File: config.mk
export PLATFORM = ihp-sg13g2
export DESIGN_NAME = s0_rs_enc_lfsr
export DESIGN_NICKNAME = d
export VERILOG_FILES = /design/src/rtl/s0_rs_enc_lfsr_pkg.sv /design/src/rtl/s0_rs_enc_lfsr_gf2m8_multi.sv /design/src/rtl/s0_rs_enc_lfsr.sv
export SDC_FILE = /design/constraint.sdc
export NUM_CORES = 1
export LEC_CHECK = 0
export BUFFER_PORTS_ARGS = -buffer_cell sg13g2_buf_1
export CAP_MARGIN = 5
export CORE_ASPECT_RATIO = 1.25
export CORE_MARGIN = 22
export CORE_UTILIZATION = 35
export CTS_CLUSTER_SIZE = 8
export DETAILED_ROUTE_END_ITERATION = 12
export GPL_ROUTABILITY_DRIVEN = 0
export GPL_TIMING_DRIVEN = 0
export PLACE_DENSITY = 0.53
export SLEW_MARGIN = 10
export SYNTH_ARGS = -nofsm -noshare
export SYNTH_HDL_FRONTEND = slang
export SYNTH_SLANG_ARGS = --single-unit
File: constraint.sdc
create_clock -name clk -period 1.7 [get_ports clk]
set_input_delay 0.17 -clock clk [delete_from_list [all_inputs] [get_ports clk]]
set_output_delay 0.17 -clock clk [all_outputs]
set_load 0.02 [all_outputs]
File: src/rtl/s0_rs_enc_lfsr_pkg.sv
// Shared constants for the t=2 RS(N,K) encoder over GF(2^8), field poly 0x11D.
// Generator g(x) = x^4 + 0F x^3 + 36 x^2 + 78 x + 40, roots a^0..a^3.
package rs_pkg;
  localparam int         RS_T    = 2;
  localparam int         RS_NPAR = 4;
  localparam logic [7:0] GF_POLY = 8'h1D;
  localparam logic [7:0] RS_G0   = 8'h40;
  localparam logic [7:0] RS_G1   = 8'h78;
  localparam logic [7:0] RS_G2   = 8'h36;
  localparam logic [7:0] RS_G3   = 8'h0F;

  typedef enum logic {
    S_DATA = 1'b0,
    S_PAR  = 1'b1
  } rs_state_t;

  // Shift-and-add multiply; the x^8 overflow folds back through GF_POLY.
  function automatic logic [7:0] gf_mul(input logic [7:0] a, input logic [7:0] b);
    logic [7:0] acc;
    logic [7:0] sh;
    acc = 8'h00;
    sh  = a;
    for (int i = 0; i < 8; i++) begin
      if (b[i]) acc = acc ^ sh;
      sh = {sh[6:0], 1'b0} ^ (sh[7] ? GF_POLY : 8'h00);
    end
    return acc;
  endfunction
endpackage

File: src/rtl/s0_rs_enc_lfsr_gf2m8_multi.sv
// GF(2^8) multiplier (poly 0x11D), purely combinational.
// Used with one operand tied to a generator coefficient, so it reduces to an XOR network.
module gf2m8_multi
  import rs_pkg::*;
(
  input  logic [7:0] x,
  input  logic [7:0] y,
  output logic [7:0] z
);
  assign z = gf_mul(x, y);
endmodule

File: src/rtl/s0_rs_enc_lfsr.sv
// Systematic RS(RS_K+4, RS_K) encoder: message symbols pass through, then 4 LFSR parity symbols.
// Optional macro RS_ENC_ICG_EN: LFSR/counter registers run on a gated clock instead of enable muxes.
module s0_rs_enc_lfsr
  import rs_pkg::*;
#(
  parameter int RS_K = 251
) (
  input  logic       clk,
  input  logic       rstn,
  input  logic       msg_vld,
  input  logic [7:0] msg_data,
  output logic       msg_rdy,
  output logic       cw_vld,
  output logic [7:0] cw_data,
  output logic       cw_sop,
  output logic       cw_eop,
  output logic       cw_par
);
  // Counter must also cover the 0..3 parity phase, hence the floor of 2 bits.
  localparam int CNT_W = ($clog2(RS_K + 1) < 2) ? 2 : $clog2(RS_K + 1);

  // Handshake: a symbol transfers on a rising edge where msg_vld & msg_rdy; the cw_* side has no backpressure.
  rs_state_t        r_state;
  logic [CNT_W-1:0] r_cnt;
  logic [31:0]      r_lfsr;
  logic             r_cw_vld;
  logic [7:0]       r_cw_data;
  logic             r_cw_sop;
  logic             r_cw_eop;
  logic             r_cw_par;

  rs_state_t        w_state_nxt;
  logic [CNT_W-1:0] w_cnt_nxt;
  logic [31:0]      w_lfsr_nxt;
  logic             w_vld_nxt;
  logic [7:0]       w_data_nxt;
  logic             w_sop_nxt;
  logic             w_eop_nxt;
  logic             w_par_nxt;
  logic             w_accept;
  logic             w_ena;
  logic [7:0]       w_fb;
  logic [7:0]       w_m0;
  logic [7:0]       w_m1;
  logic [7:0]       w_m2;
  logic [7:0]       w_m3;

  assign msg_rdy  = (r_state == S_DATA);
  assign w_accept = msg_vld & msg_rdy;
  assign w_ena    = w_accept | (r_state == S_PAR);
  assign w_fb     = msg_data ^ r_lfsr[31:24];

  gf2m8_multi u_mul0 (.x(w_fb), .y(RS_G0), .z(w_m0));
  gf2m8_multi u_mul1 (.x(w_fb), .y(RS_G1), .z(w_m1));
  gf2m8_multi u_mul2 (.x(w_fb), .y(RS_G2), .z(w_m2));
  gf2m8_multi u_mul3 (.x(w_fb), .y(RS_G3), .z(w_m3));

  always_comb begin
    w_state_nxt = r_state;
    w_cnt_nxt   = r_cnt;
    w_lfsr_nxt  = r_lfsr;
    w_vld_nxt   = 1'b0;
    w_data_nxt  = r_cw_data;
    w_sop_nxt   = 1'b0;
    w_eop_nxt   = 1'b0;
    w_par_nxt   = 1'b0;
    case (r_state)
      S_DATA: begin
        if (w_accept) begin
          w_lfsr_nxt = {r_lfsr[23:16] ^ w_m3, r_lfsr[15:8] ^ w_m2, r_lfsr[7:0] ^ w_m1, w_m0};
          w_vld_nxt  = 1'b1;
          w_data_nxt = msg_data;
          w_sop_nxt  = (r_cnt == '0);
          if (r_cnt == CNT_W'(RS_K - 1)) begin
            w_cnt_nxt   = '0;
            w_state_nxt = S_PAR;
          end else begin
            w_cnt_nxt = r_cnt + 1'b1;
          end
        end
      end
      S_PAR: begin
        w_vld_nxt  = 1'b1;
        w_par_nxt  = 1'b1;
        w_data_nxt = r_lfsr[31:24];
        w_lfsr_nxt = {r_lfsr[23:0], 8'h00};
        if (r_cnt == CNT_W'(3)) begin
          w_eop_nxt   = 1'b1;
          w_cnt_nxt   = '0;
          w_state_nxt = S_DATA;
        end else begin
          w_cnt_nxt = r_cnt + 1'b1;
        end
      end
      default: w_state_nxt = S_DATA;
    endcase
  end

  always_ff @(posedge clk or negedge rstn) begin
    if (!rstn) begin
      r_state   <= S_DATA;
      r_cw_vld  <= 1'b0;
      r_cw_data <= 8'h00;
      r_cw_sop  <= 1'b0;
      r_cw_eop  <= 1'b0;
      r_cw_par  <= 1'b0;
    end else begin
      r_state   <= w_state_nxt;
      r_cw_vld  <= w_vld_nxt;
      r_cw_data <= w_data_nxt;
      r_cw_sop  <= w_sop_nxt;
      r_cw_eop  <= w_eop_nxt;
      r_cw_par  <= w_par_nxt;
    end
  end

`ifdef RS_ENC_ICG_EN
  logic w_gclk;

  icg u_icg (.clk(clk), .en(w_ena), .gclk(w_gclk));

  always_ff @(posedge w_gclk or negedge rstn) begin
    if (!rstn) begin
      r_lfsr <= 32'h0;
      r_cnt  <= '0;
    end else begin
      r_lfsr <= w_lfsr_nxt;
      r_cnt  <= w_cnt_nxt;
    end
  end
`else
  always_ff @(posedge clk or negedge rstn) begin
    if (!rstn) begin
      r_lfsr <= 32'h0;
      r_cnt  <= '0;
    end else if (w_ena) begin
      r_lfsr <= w_lfsr_nxt;
      r_cnt  <= w_cnt_nxt;
    end
  end
`endif

  assign cw_vld  = r_cw_vld;
  assign cw_data = r_cw_data;
  assign cw_sop  = r_cw_sop;
  assign cw_eop  = r_cw_eop;
  assign cw_par  = r_cw_par;
endmodule

---- Word-level counts from Yosys, hierarchy flattened ----
Cells that the tools add are included.
storage, ports and cells
  word-level logic and storage cells ...... 61
  bits of input ports ..................... 11
  bits in registers ....................... 53
cells by class
  bitwise logic cells ..................... 22
  reduce and logical (&&, ||, !) cells .... 2
  eq/ne operators ......................... 3
  mux-type cells .......................... 25
  add/subtract/negate cells ............... 1
operators with widths
  cell                 number
  $xor 8x8->8          18
  $pmux 32 s2          1
  $mux 32              1
  $mux 8               4
  $pmux 8 s2           2
  $mux 5               6
  $mux 1               9
  $add 8x1->8 const B  1
  $eq 8x2->1 const B   1
  $eq 8x8->1 const B   1
  $logic_not 8->1      1
  $xor 8x5->8          1
  $pmux 1 s2           2
  $ne 2x1->1 const B   1
  $reduce_and 2->1     1
  $and 1x1->1          1
  $not 1->1            1
  $or 1x1->1           1

---- Longest topological paths before layout ----
Gate-level depths: netlist (run 1).
  depth in word-level cells ............... 17
  depth in mapped cells ................... 7
  gate-level depth less buffers ........... 6

---- Hierarchy ----
From an unflattened synthesis (run 1), not the netlist that was laid out.
second synthesis, totals
  cells, all modules ...................... 1090
  area, all modules ....................... 13450.2 um2
modules (own cells, without submodules)
  module                    instances  area each (um2)  seq. area each (um2)  cells an instance
  gf2m8_multi (u_mul1 ...)  3          2068.2           0.0                   185
  s0_rs_enc_lfsr            1          4919.7           2596.4                314
  gf2m8_multi (u_mul0)      1          2325.8           0.0                   221

---- Worst setup path after synthesis (run 1) ----
Ideal clock, no wire load.
  path kind ............................... register to register
  from .................................... register r_lfsr[27]
  to ...................................... register r_lfsr[13]
  slack ................................... -0.055 ns
  cell stages (with the launch flop) ...... 7
  buffers on the path ..................... 0
  arrival ................................. 1.617 ns
  cells stage by stage .................... dfrbpq_1 > xnor2_1 > xnor2_1 > xnor2_1 > xnor2_1 > mux2_2 > nor4_1
between the ends
  cells in the longest elaborated chain, start to end .. 12
ends and longest elaborated chain
  element                    RTL line                  text
  start, declared            s0_rs_enc_lfsr.sv:25      logic [31:0] r_lfsr;
  start signal, assigned     s0_rs_enc_lfsr.sv:137     r_lfsr <= w_lfsr_nxt;
  $xor 8x8->8                s0_rs_enc_lfsr.sv:51      assign w_fb = msg_data ^ r_lfsr[31:24];
  $xor 8x8->8                s0_rs_enc_lfsr_pkg.sv:25  sh = {sh[6:0], 1'b0} ^ (sh[7] ? GF_POLY : 8'h00);
  $xor 8x5->8                s0_rs_enc_lfsr_pkg.sv:25
  $xor 8x8->8 (2 in series)  s0_rs_enc_lfsr_pkg.sv:25
  $mux 5                     s0_rs_enc_lfsr_pkg.sv:25
  $xor 8x8->8 (2 in series)  s0_rs_enc_lfsr_pkg.sv:25
  $xor 8x8->8                s0_rs_enc_lfsr_pkg.sv:24  if (b[i]) acc = acc ^ sh;
  $xor 8x8->8                s0_rs_enc_lfsr.sv:70      w_lfsr_nxt = {r_lfsr[23:16] ^ w_m3, r_lfsr[15:8] ^ w_m2, r_lfsr[7:0] ^ w_m1, w_m0};
  $mux 32                    s0_rs_enc_lfsr.sv:69      if (w_accept) begin
  $pmux 32 s2                s0_rs_enc_lfsr.sv:67      case (r_state)
No other way between the ends. The select of a mux whose other input is x is not followed.
A chain may end at the register's enable or synchronous reset.

---- Worst setup path after layout (run 1) ----
  from .................................... register r_lfsr[24]
  to ...................................... register r_lfsr[26]
between the ends
  cells in the longest elaborated chain, start to end .. 8
ends and longest elaborated chain
  element                    RTL line
  $xor 8x8->8                s0_rs_enc_lfsr.sv:51
  $xor 8x8->8                s0_rs_enc_lfsr_pkg.sv:25
  $xor 8x5->8                s0_rs_enc_lfsr_pkg.sv:25
  $xor 8x8->8 (2 in series)  s0_rs_enc_lfsr_pkg.sv:24
  $xor 8x8->8                s0_rs_enc_lfsr.sv:70
  $mux 32                    s0_rs_enc_lfsr.sv:69
  $pmux 32 s2                s0_rs_enc_lfsr.sv:67
No other way between the ends. The select of a mux whose other input is x is not followed.

==> results.json, run 1 <==
{
  "outcome": "completed",
  "tightest_slew_ns": 0.403,
  "synth.distinct_cells": 23,
  "fmax_mhz": 619,
  "fin_util_pct": 41.0,
  "synth.top_cells.by_area": "dfrbpq_1 (46%), xnor2_1 (10%), o21ai_1 (6.9%)",
  "setup_viol": 0,
  "rsz0062_at_grt": "yes",
  "fin_worst_skew_ns": 0.00179,
  "synth_top_area_share_pct": 45.8,
  "hold_path_class": "reg2reg",
  "r2r_cells": 7,
  "drv_fanout": 0,
  "syn_area_um2": 5670,
  "worstPathArrival_ns": 1.67,
  "ctsRootBufferMaster": "buf_8",
  "wirelength_um": 13600,
  "final_cell_mix": "buf_1 (88), dfrbpq_1 (53), o21ai_1 (43), xnor2_1 (40), nand2_1 (36)",
  "worstSetupPathType": "reg2reg",
  "hold_viol": 0,
  "cap_violations": 0,
  "grt_max_degree": 9,
  "io_pins": 24,
  "cts_tree": "done",
  "cp_slowest_cell": "xnor2_1",
  "min_path_cells": 0,
  "drv_slew": 0,
  "end_kind": "register",
  "startpoint_type": "register",
  "hold_end": "cw_par$_DFF_PN0_",
  "io_buffers": 22,
  "finalNonFillerCells": 455,
  "yosys_warnings": 1,
  "design_area_um2": 6520,
  "vias": 2943,
  "cts_hold_buffers": 0,
  "ff2ff_setup_slack_ns": 0.08,
  "antenna_found_initial": 0,
  "muxShareOfSynthArea_pct": 2.30,
  "die_h_um": 186,
  "critPathMaxStageDelay_ns": 0.34,
  "synth_comb_area_leader": "simple AND/OR/NAND/NOR gates",
  "final_nets": 465,
  "post-route-period-util_pct": 95.0,
  "drc": 0,
  "num_tap_cells": 0,
  "grt_pass1_vias": 2872,
  "fp.dieArea_um2": 29400,
  "synth-simple-area-share_pct": 18.3,
  "syn_inst": 363,
  "dp_hpwl_um": 10200,
  "initial_core_util_pct": 35.7,
  "firstDrtPassIters": 4,
  "syn_avg_cell_area_um2": 15.6,
  "drtIter0Drc": 229,
  "crit_path_frequent_cell": "xnor2_1",
  "synth_nets": 374,
  "gr-total-overflow": 0,
  "drt.antenna.violating_nets": 0,
  "required_ns": 1.76,
  "area_delta_synth_final_pct": 14.9,
  "grt_pass1_wl_um": 20700,
  "grt_use_total_pct": 6.57,
  "ys_seq_area_share_pct": 45.8,
  "synth_top_area_cell": "dfrbpq_1",
  "htree_levels": 3,
  "chipWidth_um": 158,
  "vias_per_cell": 6.47,
  "synth_compound_area_share_pct": 15.4,
  "crit_path_max_fanout": 5,
  "crit_chain": "xnor2_1, xnor2_1, xnor2_1, xor2_1, buf_1, nand4_1, nand4_1",
  "r2r-end": "r_lfsr[26]$_DFFE_PN0P_",
  "clk_latency_ns": 0.18,
  "hold_start": "r_state$_DFF_PN0_",
  "num_rows": 37,
  "clock-sinks": 53,
  "timing.final.crit_period_ns": 1.62,
  "core-area_um2": 15900,
  "cts_buffer_depth": 2,
  "clkTransAtPathRegs_ns": 0.03,
  "synth_xor_area_share_pct": 13.8,
  "dp.cells": 413,
  "wl_per_cell_um": 30.0,
  "diodes": 0,
  "tns_ns": 0,
  "layout_commonest_cell": "buf_1",
  "drive_above_1_share_pct": 5.05,
  "max-slew-margin-rel_pct": 83.9,
  "worstReg2RegStart": "r_lfsr[24]$_DFFE_PN0P_",
  "ys_ff_latch": 53,
  "cts_buffers": 9,
  "dpl_cell_area_um2": 6040,
  "final.fill_count": 1011
}
-- metal layers --
layer | vias up | routed length, um | global-route usage, %
Metal1 | 1468 | - | -
Metal2 | 1357 | 7150 | 18.2
Metal3 | 118 | 5490 | 9.11
Metal5 | - | 0 | 0
Metal4 | 0 | 1010 | 0.0316
-- worst max path at each step --
stage | startpoint | end | slack, ns | depth (start not counted)
finish | r_lfsr[24]$_DFFE_PN0P_ | r_lfsr[26]$_DFFE_PN0P_ | 0.08 | 7
global route | r_lfsr[26]$_DFFE_PN0P_ | r_lfsr[13]$_DFFE_PN0P_ | -0.03 | 7
CTS | r_lfsr[26]$_DFFE_PN0P_ | r_lfsr[13]$_DFFE_PN0P_ | -0.04 | 7
detailed placement | msg_data[3] | r_lfsr[13]$_DFFE_PN0P_ | -0.65 | 7
global placement | msg_data[3] | r_lfsr[13]$_DFFE_PN0P_ | -0.65 | 7
floorplan | r_lfsr[27]$_DFFE_PN0P_ | r_lfsr[13]$_DFFE_PN0P_ | -0.06 | 6
-- cells in the mapped netlist --
cell and number:
nor2b_1 1, and2_1 9, buf_1 17, nand2b_1 4, nor2_1 21, nand2_1 37
or2_1 7, nand4_1 7, a21o_1 10, xor2_1 14, mux2_1 5, nand3b_1 6
inv_1 24, nand3_1 12, nor3_1 9, a22oi_1 21, a21oi_1 14, xnor2_1 40
nor4_1 4, and3_1 3, mux2_2 2, o21ai_1 43, dfrbpq_1 53
-- timing repair --
| item | in CTS | in global routing |
|---|---|---|
| pin swaps | 10 | 6 |
| setup buffers | 14 | 16 |
| gates resized for setup | 2 | 2 |
| endpoints found under the setup margin | 20 | 16 |
-- kinds of logic (layout without fill, tap and decap cells) --
kind of cell	after synthesis	after routing
multiplexers	7	7
AND/OR/NAND/NOR	120	120
flip-flops	53	53
AO/OA/AOI/OAI	88	88
buffers and inverters	41	133
XOR/XNOR	54	54
-- sequential cells by signal, summed over array words and instances (netlist names) --
name	count
r_lfsr	32
cw_data	8
r_cnt	8
cw_eop	1
cw_par	1
cw_sop	1
cw_vld	1
r_state	1
-- layout make-up --
type	count	area (um2)	area share [%]
multi-input combinational	269	2840	43.6
sequential	53	2600	39.8
timing repair buffer	80	597	9.15
clock buffer	9	212	3.26
inverter	24	131	2.00
buffer	17	123	1.89
clock inverter	3	16.3	0.250
-- through the flow --
stage | setup slack [ns] | hold WS, ns
floorplan | -0.0554 | 0.191
global route | -0.0337 | 0.225
finish | 0.0850 | 0.210
global placement | -0.652 | 0.200
detailed placement | -0.648 | 0.204
CTS | -0.0397 | 0.214
-- worst max-delay path: cells and delay by family, from the launching register on --
| kind | cells | cell delay [ns] |
|---|---|---|
| buf+inv | 1 | 0.12 |
| simple gates | 2 | 0.19 |
| xor+xnor | 4 | 0.98 |
| flops | 1 | 0.20 |
Power of run 1 is left out: the tool's default activity adds up to more than one toggle a clock period on the data nets, which glitch-free logic cannot reach.
==> run 2, diff against run 1 <==
--- a/config.mk
+++ b/config.mk
@@ -14,7 +14,8 @@
 export DETAILED_ROUTE_END_ITERATION = 12
 export GPL_ROUTABILITY_DRIVEN = 0
 export GPL_TIMING_DRIVEN = 0
-export PLACE_DENSITY = 0.53
+export PLACE_DENSITY_LB_ADDON = 0.08
+export SETUP_SLACK_MARGIN = 0.05
 export SLEW_MARGIN = 10
 export SYNTH_ARGS = -nofsm -noshare
 export SYNTH_HDL_FRONTEND = slang
==> run 2 against run 1 <==
Hold slack worse by 0.0038 ns. Final area up 0.67%. Count of clock-buffer cells in the layout unchanged. Via count up 0.14%. Setup slack better by 0.054 ns. Critical path depth unchanged. Final cell count up 0.88%. First-iteration DRC count down 9.6%. Critical endpoint unchanged.
==> results.json, run 2 (synthesized netlist as in run 1, its figures left out) <==
{
  "final_nets": 469,
  "htree_levels": 3,
  "die_h_um": 186,
  "clock-sinks": 53,
  "num_tap_cells": 0,
  "crit_chain": "xor2_1, xnor2_1, xnor2_1, xor2_1, buf_1, nand4_1, nand4_1",
  "cts_tree": "done",
  "end_kind": "register",
  "largest_register": "r_lfsr",
  "firstDrtPassIters": 4,
  "timing.final.crit_period_ns": 1.56,
  "drtIter0Drc": 207,
  "grt_max_degree": 9,
  "post-route-period-util_pct": 91.9,
  "fin_worst_skew_ns": 0.00375,
  "vias": 2947,
  "required_ns": 1.76,
  "routedLengthmetal2_um": 7130,
  "wl_metal4_um": 1200,
  "io_buffers": 22,
  "rsz0062_at_grt": "no",
  "cts_buffers": 9,
  "vias_per_cell": 6.42,
  "drive_above_1_share_pct": 6.10,
  "worstPathArrival_ns": 1.62,
  "wl_metal3_um": 5710,
  "largest_reg_flops": 32,
  "worstSetupPathType": "reg2reg",
  "dp_hpwl_um": 10500,
  "outcome": "completed",
  "core-area_um2": 15900,
  "cap_violations": 0,
  "layout_commonest_cell": "buf_1",
  "drt.antenna.violating_nets": 0,
  "crit_path_max_fanout": 4,
  "antenna_found_initial": 0,
  "drv_fanout": 0,
  "ctsRootBufferMaster": "buf_8",
  "drv_slew": 0,
  "design_area_um2": 6560,
  "cp_slowest_cell": "xor2_1",
  "diodes": 0,
  "hold_viol": 0,
  "chipWidth_um": 158,
  "wirelength_um": 14100,
  "grt_pass1_vias": 2920,
  "grt_pass1_wl_um": 21100,
  "cts_buffer_depth": 2,
  "setup_viol": 0,
  "drc": 0,
  "area_delta_synth_final_pct": 15.7,
  "startpoint_type": "register",
  "wl_per_cell_um": 30.7,
  "gr-total-overflow": 0,
  "fin_util_pct": 41.3,
  "fp.dieArea_um2": 29400,
  "cts_hold_buffers": 0,
  "critPathMaxStageDelay_ns": 0.28,
  "tightest_slew_ns": 0.299,
  "initial_core_util_pct": 35.7,
  "clkTransAtPathRegs_ns": 0.03,
  "hold_path_class": "reg2reg",
  "clk_latency_ns": 0.18,
  "fmax_mhz": 640,
  "grt_use_total_pct": 6.74,
  "io_pins": 24,
  "dpl_cell_area_um2": 6040,
  "num_rows": 37,
  "max-slew-margin-rel_pct": 88.1,
  "final_cell_mix": "buf_1 (87), dfrbpq_1 (53), o21ai_1 (43), xnor2_1 (40), nand2_1 (36)"
}
==> run 2: changes by cell type in the layout (fill, tap and decap cells not counted), sizes merged <==
| cell | before | now |
|---|---|---|
| buf | 106 | 110 |
==> run 2: routing by layer <==
layer   part of all wire, %  global-route usage [%]
Metal5                 0.22                       0
Metal4                  8.5                   0.568
Metal3                   41                    9.88
Metal2                   51                    17.5
==> run 2: final timing paths <==
| check | from | to | slack, ns | cells past startpoint |
|---|---|---|---|---|
| hold / removal | r_state$_DFF_PN0_ | cw_par$_DFF_PN0_ | 0.21 | 0 |
| min in group asynchronous | rstn | r_state$_DFF_PN0_ | 0.30 | 2 |
| setup reg to reg | r_lfsr[30]$_DFFE_PN0P_ | r_lfsr[26]$_DFFE_PN0P_ | 0.14 | 7 |
| setup / recovery | r_lfsr[30]$_DFFE_PN0P_ | r_lfsr[26]$_DFFE_PN0P_ | 0.14 | 7 |
| hold reg to reg | r_state$_DFF_PN0_ | cw_par$_DFF_PN0_ | 0.21 | 0 |
| max in group asynchronous | rstn | cw_vld$_DFF_PN0_ | 0.85 | 4 |
==> run 2: critical path, delay by kind of cell (launching register included) <==
| kind | cells | cell delay (ns) |
|---|---|---|
| DFF | 1 | 0.22 |
| buffers and inverters | 1 | 0.14 |
| xor gates and xnor gates | 4 | 0.86 |
| and+or+nand+nor | 2 | 0.21 |
==> run 2: stage by stage <==
stage	worst slack, ns	hold WS, ns	cells	setup TNS [ns]
2_1_floorplan	-0.0554	0.191	363	-0.0554
3_3_place_gp	-0.735	0.199	385	-9.00
3_5_place_dp	-0.662	0.201	413	-4.60
4_1_cts	0.0481	0.207	442	0
5_1_grt	0.0481	0.214	459	0
6_report	0.139	0.207	459	0
==> run 2: repair_timing <==
| item | 4_1_cts | 5_1_grt |
|---|---|---|
| gates resized for setup | 2 | 4 |
| pin swaps | 10 | 7 |
| setup buffers | 17 | 17 |
| setup endpoints to repair | 29 | 24 |
==> run 2: area by class of cell <==
type                            count  area, um2
Sequential cell                    53       2600
Inverter                           24        131
Fill cell                        1006       9350
Multi-Input combinational cell    269       2840
Buffer                             17        123
Clock inverter                      3       16.3
Timing Repair Buffer               84        640
Clock buffer                        9        212
Power of run 2 is left out for the same reason.
